`config.mk`:
```
export PLATFORM = ihp-sg13g2
export DESIGN_NAME = uart_receiver
export DESIGN_NICKNAME = d
export VERILOG_FILES = /design/src/rtl/uart_receiver.sv
export SDC_FILE = /design/constraint.sdc
export NUM_CORES = 1
export LEC_CHECK = 0
export BUFFER_PORTS_ARGS = -buffer_cell sg13g2_buf_4
export CAP_MARGIN = 40
export CORE_UTILIZATION = 45
export DETAILED_ROUTE_END_ITERATION = 8
export SYNTH_ARGS = -nofsm -noshare
export SYNTH_HDL_FRONTEND = slang
export SYNTH_SLANG_ARGS = --single-unit
```
`constraint.sdc`:
```
create_clock -name clk -period 1.45 [get_ports clk]
set_clock_uncertainty 0.05 [all_clocks]
set_input_delay 0.145 -clock clk [delete_from_list [all_inputs] [get_ports clk]]
set_output_delay 0.145 -clock clk [all_outputs]
set_load 0.005 [all_outputs]
```
`src/rtl/uart_receiver.sv`:
```
// uart_receiver: 8N1 serial receiver with programmable bit period, valid/ack handoff and error pulses
module uart_receiver (
   input  logic        clk,
   input  logic        resetn,
   input  logic [15:0] comp,
   input  logic        rec_en,
   input  logic        uart_rx,
   input  logic        rx_ack,
   output logic [7:0]  rx_data,
   output logic        rx_valid,
   output logic        frame_err,
   output logic        overrun_err
);
   typedef enum logic [1:0] {IDLE, START, DATA, STOP} state_t;
   state_t      state_q, state_d;
   logic        s1_q, rx_s_q, rx_d_q;
   logic [15:0] comp_int_q, comp_int_d, comp_c_q, comp_c_d;
   logic [2:0]  bit_c_q, bit_c_d;
   logic [7:0]  sh_q, sh_d, rx_data_q, rx_data_d;
   logic        rx_valid_q, rx_valid_d, frame_err_q, frame_err_d, overrun_err_q, overrun_err_d;
   logic        fall, hit;
   assign fall = rx_d_q & ~rx_s_q;
   assign hit  = comp_c_q == comp_int_q;
   always_comb begin
      state_d       = state_q;
      comp_int_d    = comp_int_q;
      comp_c_d      = comp_c_q + 16'd1;
      bit_c_d       = bit_c_q;
      sh_d          = sh_q;
      rx_data_d     = rx_data_q;
      rx_valid_d    = rx_valid_q & ~rx_ack;
      frame_err_d   = 1'b0;
      overrun_err_d = 1'b0;
      case (state_q)
         IDLE: begin
            comp_c_d = comp_c_q;
            if (fall) begin
               comp_int_d = comp;
               comp_c_d   = '0;
               state_d    = START;
            end
         end
         START: if (comp_c_q == comp_int_q >> 1) begin
            comp_c_d = '0;
            state_d  = rx_s_q ? IDLE : DATA;
         end
         DATA: if (hit) begin
            sh_d     = {rx_s_q, sh_q[7:1]};
            comp_c_d = '0;
            bit_c_d  = bit_c_q + 3'd1;
            state_d  = (bit_c_q == 3'd7) ? STOP : DATA;
         end
         STOP: if (hit) begin
            comp_c_d = '0;
            state_d  = IDLE;
            // a good byte may replace an unread one only when it is being acked this cycle
            if (rx_s_q && (!rx_valid_q || rx_ack)) begin
               rx_data_d  = sh_q;
               rx_valid_d = 1'b1;
            end
            overrun_err_d = rx_s_q & rx_valid_q & ~rx_ack;
            frame_err_d   = ~rx_s_q;
         end
         default: state_d = IDLE;
      endcase
      if (!rec_en) begin
         state_d       = IDLE;
         comp_c_d      = '0;
         bit_c_d       = '0;
         sh_d          = '0;
         rx_data_d     = '0;
         rx_valid_d    = 1'b0;
         frame_err_d   = 1'b0;
         overrun_err_d = 1'b0;
      end
   end
   always_ff @(posedge clk) begin
      if (!resetn) begin
         state_q       <= IDLE;
         s1_q          <= 1'b1;
         rx_s_q        <= 1'b1;
         rx_d_q        <= 1'b1;
         comp_int_q    <= '0;
         comp_c_q      <= '0;
         bit_c_q       <= '0;
         sh_q          <= '0;
         rx_data_q     <= '0;
         rx_valid_q    <= 1'b0;
         frame_err_q   <= 1'b0;
         overrun_err_q <= 1'b0;
      end else begin
         state_q       <= state_d;
         s1_q          <= uart_rx;
         rx_s_q        <= s1_q;
         rx_d_q        <= rx_s_q;
         comp_int_q    <= comp_int_d;
         comp_c_q      <= comp_c_d;
         bit_c_q       <= bit_c_d;
         sh_q          <= sh_d;
         rx_data_q     <= rx_data_d;
         rx_valid_q    <= rx_valid_d;
         frame_err_q   <= frame_err_d;
         overrun_err_q <= overrun_err_d;
      end
   end
   assign rx_data     = rx_data_q;
   assign rx_valid    = rx_valid_q;
   assign frame_err   = frame_err_q;
   assign overrun_err = overrun_err_q;
endmodule
```
==> run_results.csv, run 1 <==
group,metric,value,unit
clock_network,clock_latency,0.33,ns
worst_setup_path,start_kind,"register",
synth,synthCells,307,
clock_network,cts_buffers,17,
layout,drive_gt1_frac,0.221,
global_route,grt_pass1_vias,2537,
route,detail_route.wirelength,9860,um
sta,relSlewSlack,0.879,
global_route,gr-total-overflow,0,
layout,ff_latch_area,2910,um^2
min_path,worstHoldStart,"comp[7]",
place,globalplace.congestion,0.477,
route,drt_iter0_markers,181,
synth,yosysTopAreaCell,"dfrbpq_1",
run,maxCapViolCount,0,
floorplan,rows,29,
worst_setup_path,startpoint,"comp_c_q[2]",
min_path,hp-class,"primary input to register",
sta,slew_violations,0,
route,wl_per_cell,21.8,um
global_route,antenna_found_initial,0,
synth,synth_top_area_frac,0.504,
power,combPwrFrac,0.075,
layout,num_antenna_cells,0,
sta,fanout_violations,1,
worst_setup_path,cp.required,1.61,ns
synth,yosysUniqueCellTypes,29,
sta,finalHoldViolCount,0,
synth,syn_area,5730,um^2
layout,multi_input_area,2670,um^2
floorplan,start_util,0.466,
worst_setup_path,critPathMaxFanout,6,
synth,yosys-top-cells-count,"dfrbpq_1, xor2_1, and2_1",
route,drtAntennaViolNets,0,
route,metal4_length,196,um
power,pwr-share-clk,0.343,
power,seqPwrFrac,0.582,
clock_network,path_clk_slew,0.03,ns
synth,yosysMostFrequentCell,"dfrbpq_1",
sta,rsz0062_at_grt,"true",
route,num_vias,2440,
route,wl_metal2,5680,um
power,p_int,3.20,mW
global_route,grt_first_pass_wirelength,15600,um
floorplan,die_height,148,um
power,p_sw,0.640,mW
place,place_area,6700,um^2
route,dr.pass1.iters,4,
worst_setup_path,critical_path_class,"register to register",
global_route,grt_use_total,0.0642,
worst_setup_path,cp.arrival,1.58,ns
clock_network,clockBufferDepth,2,
place,io_buffers,31,
sta,tightestPinTransition,0.302,ns
synth,ys_ff_latch,59,
power,swShare,0.167,
power,finalPower,3.84,mW
layout,final_area,7460,um^2
clock_network,h-tree-depth,4,
layout,fin_nets,470,
sta,timing.fmax,703,MHz
sta,period_needed,1.42,ns
floorplan,num_tap_cells,0,
place,place_ws,-0.0489,ns
synth,syn_area_per_cell,18.7,um^2
clock_network,cts_tree,"done",
power,power_leakage,343,nW
clock_network,cts_root_buf,"buf_4",
floorplan,core_area,12300,um^2
synth,synth_warnings,1,
layout,areaGrowthSynthToFinish,30.1,%
synth,ys.flop_type,"dfrbpq_1",
global_route,grt_max_degree,17,
sta,layout_setup_ws,0.0274,ns
floorplan,ios,32,
route,via_per_inst,5.40,
route,drc,0,
floorplan,design.die.area,21900,um^2
sta,tns,0,ns
sta,setup_viol,0,
worst_setup_path,cp-end-kind,"register",
worst_setup_path,rr_startpoint,"comp_c_q[2]",
layout,fillers,666,
synth,yosysSeqAreaShare,0.504,
run_status,status,"finished, violations left",
route,highest_layer,"Metal5",
power,powerDensity,514,nW/um^2
power,peakVddDrop,6.69,mV
route,dr_wl_metal3,3980,um
sta,period_share,0.981,
floorplan,die_w,148,um
synth,ys_top_cells_by_area,"dfrbpq_1, xor2_1, mux2_1, and2_1, nand3_1",
place,place_hpwl,7280,um
clock_network,cts_sinks,59,
run_status,violations,"max-fanout violations",
## final timing paths
path	to	depth (start not counted)	slack, ns
setup / recovery	comp_c_q[2]	7	0.03
hold / removal	comp_int_q[7]	3	0.02
setup reg to reg	comp_c_q[2]	7	0.03
hold reg to reg	rx_d_q	1	0.24
## sequential cells by signal, indices dropped and copies added, names as in the netlist
register and flops:
bit_c_q 3, comp_c_q 16, comp_int_q 16, frame_err 1
overrun_err 1, rx_d_q 1, rx_data 8, rx_s_q 1
rx_valid 1, s1_q 1, sh_q 8, state_q 2
## per-stage QoR
step                      hold slack, ns  utilization  std cells
after floorplan                    0.192            -        365
after CTS                         0.0111        0.582        441
after detailed placement           0.227        0.544        416
after global routing            0.000972        0.606        452
final                             0.0232        0.606        452
after global placement             0.226        0.544        416
## worst max-delay path: stages, from the launching register on
cell,delay [ns]
dfrbpq_2,0.21
xor2_1,0.12
nor4_2,0.19
nand4_1,0.22
a221oi_1,0.21
buf_4,0.18
buf_8,0.09
nor3_2,0.03
## power by group through the flow
stage	clock network, mW	registers (mW)	logic [mW]
floorplan	0	2.25	0.169
global placement	0	2.25	0.233
detailed placement	0	2.25	0.236
CTS	1.34	2.23	0.248
global route	1.42	2.23	0.316
finish	1.32	2.23	0.287
## timing repair
item / CTS / global route
setup endpoints to repair: 19 / 36
endpoints found under the hold margin: 1 / 1
pin swaps: 2 / 25
hold buffers: 1 / 1
setup buffers: 2 / 10
gates resized for setup: 4 / 29
cloned: 0 / 0
## cells in the final DEF, fill, tap and decap left out, drive strengths merged
cell type	netlist	final
buf	19	99
tiehi	1	59
dfrbpq	59	59
xor2	40	40
and2	22	22
nor3	22	22
o21ai	21	21
nand3	21	21
a21oi	20	20
mux2	18	18
inv	6	11
nor4	11	11
nand2	10	10
nand4	9	9
nor2	8	8
xnor2	7	7
nand2b	6	6
and4	2	2
dlygate4sd3	0	2
nand3b	1	1
a221oi	1	1
a21o	1	1
or3	1	1
nor2b	1	1
## final cells by class
type	instances	area share
Sequential cell	59	0.390
Multi-Input combinational cell	222	0.358
Timing Repair Buffer	84	0.134
Tie cell	59	0.0574
Clock buffer	17	0.0525
Inverter	6	0.00438
Clock inverter	5	0.00365
## per-layer routing
layer   track usage  up-vias
Metal3       0.0960       45
Metal2        0.170     1047
Metal1            -     1346
Metal4            0        2
Metal5            0        -
## cells by family (layout without fill, tap and decap cells)
| kind of cell | after synthesis | after routing | share of synthesized area |
|---|---|---|---|
| and+or+nand+nor | 114 | 114 | 0.203 |
| DFF | 59 | 59 | 0.504 |
| xor gates and xnor gates | 47 | 47 | 0.119 |
| AOI/OAI and AO/OA | 43 | 43 | 0.0696 |
| buffers and inverters | 25 | 112 | 0.0462 |
| muxes | 18 | 18 | 0.0570 |
| other | 1 | 59 | 0.00127 |
Power figures use the tool's default switching activity.
==> run 2, diff against run 1 <==
--- a/config.mk
+++ b/config.mk
@@ -8,6 +8,7 @@
 export BUFFER_PORTS_ARGS = -buffer_cell sg13g2_buf_4
 export CAP_MARGIN = 40
 export CORE_UTILIZATION = 45
+export CTS_BUF_LIST = sg13g2_buf_2 sg13g2_buf_4 sg13g2_buf_8
 export DETAILED_ROUTE_END_ITERATION = 8
 export SYNTH_ARGS = -nofsm -noshare
 export SYNTH_HDL_FRONTEND = slang
==> constraint.sdc (replaced) <==
create_clock -name clk -period 1.6 [get_ports clk]
set_clock_uncertainty 0.05 [all_clocks]
set_input_delay 0.16 -clock clk [delete_from_list [all_inputs] [get_ports clk]]
set_output_delay 0.16 -clock clk [all_outputs]
set_load 0.005 [all_outputs]
==> run_results.csv, run 2 (synthesis gave the netlist of run 1 again) <==
group,metric,value,unit
layout,fin_util,0.572,
route,wl_metal2,5120,um
place,place_area,6580,um^2
layout,fillers,666,
run,maxCapViolCount,0,
power,peakVddDrop,5.48,mV
route,metal4_length,109,um
global_route,gr-total-overflow,0,
sta,period_share,0.922,
route,via_per_inst,5.42,
clock_network,cts_buffers,17,
layout,largestRegisters,"comp_c_q x16, comp_int_q x16",
layout,most-common-layout-cells,"dfrbpq_1, tiehi, xor2_1",
worst_setup_path,cp.required,1.76,ns
clock_network,h-tree-depth,4,
route,num_vias,2309,
floorplan,rows,29,
sta,slew_violations,0,
global_route,antenna_found_initial,0,
worst_setup_path,cp-end-kind,"register",
floorplan,design.die.area,21900,um^2
clock_network,cts_tree,"done",
route,dr_wl_metal3,4000,um
route,drt_iter0_markers,130,
floorplan,core_area,12300,um^2
power,powerDensity,486,nW/um^2
place,globalplace.congestion,0.475,
route,drtAntennaViolNets,0,
clock_network,postCtsSetupRepairBufs,0,
layout,final_area,7040,um^2
layout,drive_gt1_frac,0.160,
clock_network,clock_latency,0.33,ns
route,drc,0,
route,detail_route.wirelength,9230,um
clock_network,cts_sinks,59,
sta,setup_viol,0,
place,io_buffers,31,
clock_network,path_clk_slew,0.03,ns
worst_setup_path,cp.arrival,1.63,ns
global_route,grt_first_pass_wirelength,15200,um
global_route,grt_pass1_vias,2443,
layout,areaGrowthSynthToFinish,22.8,%
worst_setup_path,critPathMaxFanout,8,
clock_network,cts_root_buf,"buf_4",
sta,layout_setup_ws,0.124,ns
sta,timing.fmax,678,MHz
sta,period_needed,1.48,ns
floorplan,die_w,148,um
route,dr.pass1.iters,4,
sta,finalHoldViolCount,0,
place,place_hpwl,7150,um
floorplan,die_height,148,um
sta,rsz0062_at_grt,"false",
run_status,status,"finished, violations left",
worst_setup_path,start_kind,"register",
worst_setup_path,critical_path_class,"register to register",
min_path,hp-class,"primary input to register",
floorplan,num_tap_cells,0,
power,power_leakage,368,nW
global_route,grt_use_total,0.0627,
floorplan,ios,32,
floorplan,start_util,0.466,
sta,tightestPinTransition,0.340,ns
place,place_ws,0.104,ns
sta,relSlewSlack,0.865,
sta,fanout_violations,1,
layout,fin_nets,444,
run_status,violations,"max-fanout violations",
clock_network,clockBufferDepth,2,
route,wl_per_cell,21.7,um
global_route,grt_max_degree,17,
layout,num_antenna_cells,0,
sta,tns,0,ns
==> run 2: changes by cell type in the layout (fill, tap and decap cells not counted), sizes merged <==
cell	previous run	this run
buf	99	73
==> run 2: critical path: stages (launching register included) <==
cell	delay [ns]
dfrbpq_1	0.26
xor2_1	0.11
nor4_2	0.19
nand4_1	0.17
buf_2	0.14
buf_2	0.12
buf_1	0.10
o21ai_1	0.10
a21oi_1	0.09
==> run 2: worst paths after layout <==
kind                from           to  slack (ns)  depth (start not counted)
max          comp_c_q[5]   rx_data[5]        0.12                          8
min               rx_ack  overrun_err        0.03                          3
max reg2reg  comp_c_q[5]   rx_data[5]        0.12                          8
min reg2reg         s1_q       rx_s_q        0.24                          1
==> run 2: power breakdown <==
group          switching, mW  total, mW  internal [mW]
clock network          0.425       1.19          0.761
registers             0.0126       2.02           2.01
logic                  0.121      0.215         0.0943
==> run 2: repair_timing <==
action,4_1_cts,5_1_grt
hold endpoints to repair,1,1
endpoints found under the setup margin,0,7
hold buffers,1,1
gates resized for setup,0,1
==> run 2: stage by stage <==
stage	total power, mW	hold WS [ns]	instances
after CTS	3.45	0.0190	425
after global routing	3.55	0.00163	426
after global placement	2.25	0.243	402
final	3.42	0.0267	426
after detailed placement	2.25	0.245	402
after floorplan	2.19	0.203	365
==> run 2: area by class of cell <==
class                           instances  area (um^2)  share of cell area
Tie cell                               59          428              0.0608
Clock buffer                           17          392              0.0557
Multi-Input combinational cell        222         2580               0.366
Inverter                                6         32.7             0.00464
Timing Repair Buffer                   58          689              0.0979
Clock inverter                          5         27.2             0.00387
Sequential cell                        59         2890               0.411
==> run 2: layer usage <==
metal / GRT usage / part of all wire / up-vias
Metal1: - / - / 1293
Metal2: 0.156 / 0.55 / 994
Metal4: 0.000846 / 0.012 / 0
Metal3: 0.100 / 0.43 / 22
Metal5: 0 / 0 / -
==> run 3, diff against run 2 <==
--- a/config.mk
+++ b/config.mk
@@ -5,7 +5,7 @@
 export SDC_FILE = /design/constraint.sdc
 export NUM_CORES = 1
 export LEC_CHECK = 0
-export BUFFER_PORTS_ARGS = -buffer_cell sg13g2_buf_4
+export BUFFER_PORTS_ARGS = -buffer_cell sg13g2_buf_2
 export CAP_MARGIN = 40
 export CORE_UTILIZATION = 45
 export CTS_BUF_LIST = sg13g2_buf_2 sg13g2_buf_4 sg13g2_buf_8
==> run_results.csv, run 3 (synthesis gave the netlist of run 1 again) <==
group,metric,value,unit
power,combPwrFrac,0.061,
run_status,violations,"max-fanout violations",
sta,setup_viol,0,
worst_setup_path,r2r_cells,7,
place,io_buffers,31,
floorplan,rows,29,
route,drt_iter0_markers,163,
sta,period_share,0.927,
power,p_int,2.86,mW
sta,relSlewSlack,0.849,
power,seqPwrFrac,0.590,
route,drc,0,
worst_setup_path,start_kind,"register",
worst_setup_path,critical_path_class,"register to register",
layout,fin_nets,446,
layout,largestRegisters,"comp_c_q x16, comp_int_q x16",
route,metal4_length,142,um
clock_network,cts_root_buf,"buf_4",
clock_network,cts_buffers,17,
floorplan,die_height,148,um
global_route,antenna_found_initial,0,
clock_network,h-tree-depth,4,
worst_setup_path,startpoint,"comp_c_q[10]",
floorplan,num_tap_cells,0,
floorplan,design.die.area,21900,um^2
clock_network,path_clk_slew,0.03,ns
layout,most-common-layout-cells,"tiehi, dfrbpq_1, xor2_1",
route,wl_per_cell,22.3,um
route,highest_layer,"Metal5",
sta,timing.fmax,674,MHz
power,peakVddDrop,4.41,mV
power,p_sw,0.573,mW
global_route,gr-total-overflow,0,
route,via_per_inst,5.62,
layout,fin_util,0.560,
place,globalplace.congestion,0.482,
clock_network,cts_sinks,59,
sta,tightestPinTransition,0.380,ns
worst_setup_path,cp.arrival,1.65,ns
sta,slew_violations,0,
route,num_vias,2404,
clock_network,cts_tree,"done",
layout,num_antenna_cells,0,
floorplan,die_w,148,um
worst_setup_path,critPathCapture,"comp_c_q[5]",
route,drtAntennaViolNets,0,
worst_setup_path,r2r-end,"comp_c_q[5]",
worst_setup_path,critPathMaxFanout,8,
global_route,grt_use_total,0.0647,
power,swShare,0.167,
worst_setup_path,cp.required,1.76,ns
global_route,grt_first_pass_wirelength,15700,um
route,dr_wl_metal3,4140,um
min_path,hp-class,"primary input to register",
run_status,status,"finished, violations left",
layout,areaGrowthSynthToFinish,20.4,%
sta,period_needed,1.48,ns
run,maxCapViolCount,0,
global_route,grt_max_degree,17,
route,dr.pass1.iters,4,
sta,finalHoldViolCount,0,
sta,layout_setup_ws,0.117,ns
place,place_ws,0.0788,ns
clock_network,clockBufferDepth,2,
power,power_leakage,366,nW
route,wl_metal2,5260,um
worst_setup_path,rr_startpoint,"comp_c_q[10]",
worst_setup_path,cp-end-kind,"register",
layout,final_common_cell,"tiehi",
place,place_hpwl,7240,um
floorplan,start_util,0.466,
floorplan,core_area,12300,um^2
clock_network,clock_latency,0.34,ns
layout,drive_gt1_frac,0.166,
floorplan,ios,32,
route,detail_route.wirelength,9550,um
power,pwr-share-clk,0.349,
global_route,grt_pass1_vias,2551,
worst_setup_path,reg2reg_slack,0.12,ns
power,powerDensity,497,nW/um^2
sta,fin_worst_hold_slack,0.0366,ns
sta,fanout_violations,1,
run 3: per-stage QoR:
stage	cell area, um^2	total power [mW]	std cells	setup TNS [ns]
global route	6900	3.55	428	-0.0424
global placement	6410	2.23	402	0
detailed placement	6410	2.24	402	0
finish	6900	3.43	428	0
floorplan	6150	2.19	365	0
CTS	6860	3.44	426	0
run 3: worst min path at each step:
stage	start	end	slack, ns	depth (start not counted)
final	comp[8]	comp_int_q[8]	0.04	3
after global routing	comp[8]	comp_int_q[8]	0.01	3
after CTS	comp[8]	comp_int_q[8]	0.03	3
after detailed placement	s1_q	rx_s_q	0.24	1
after global placement	s1_q	rx_s_q	0.23	1
after floorplan	s1_q	rx_s_q	0.20	1
run 3: metal layers:
| metal | vias to the layer above | track usage |
|---|---|---|
| Metal1 | 1295 | - |
| Metal2 | 1062 | 0.161 |
| Metal3 | 45 | 0.104 |
| Metal4 | 2 | 0.000211 |
| Metal5 | - | 0 |
run 3: timing repair:
action,in CTS,in global routing
setup buffers,0,2
hold endpoints to repair,2,0
setup endpoints to repair,0,33
hold buffers,2,0
resized for setup,0,6
run 3: area by class of cell:
type | instances | area [um^2]
fill | 709 | 5410
inverter | 6 | 32.7
multi-input combinational | 222 | 2580
clock buffer | 17 | 392
tie | 59 | 428
timing repair buffer | 60 | 544
sequential | 59 | 2890
clock inverter | 5 | 27.2
run 3: power groups by stage:
stage / sequential [mW] / clock (mW) / combinational, mW
3_3_place_gp: 2.04 / 0 / 0.192
4_1_cts: 2.02 / 1.22 / 0.197
2_1_floorplan: 2.04 / 0 / 0.153
5_1_grt: 2.02 / 1.30 / 0.232
6_report: 2.02 / 1.20 / 0.210
3_5_place_dp: 2.04 / 0 / 0.193
run 3: worst max-delay path, stage by stage, from the launching register on:
cell	delay, ns
dfrbpq_1	0.24
xor2_1	0.13
nor4_1	0.20
nand4_1	0.22
a221oi_1	0.21
buf_1	0.13
buf_4	0.14
nor3_1	0.05
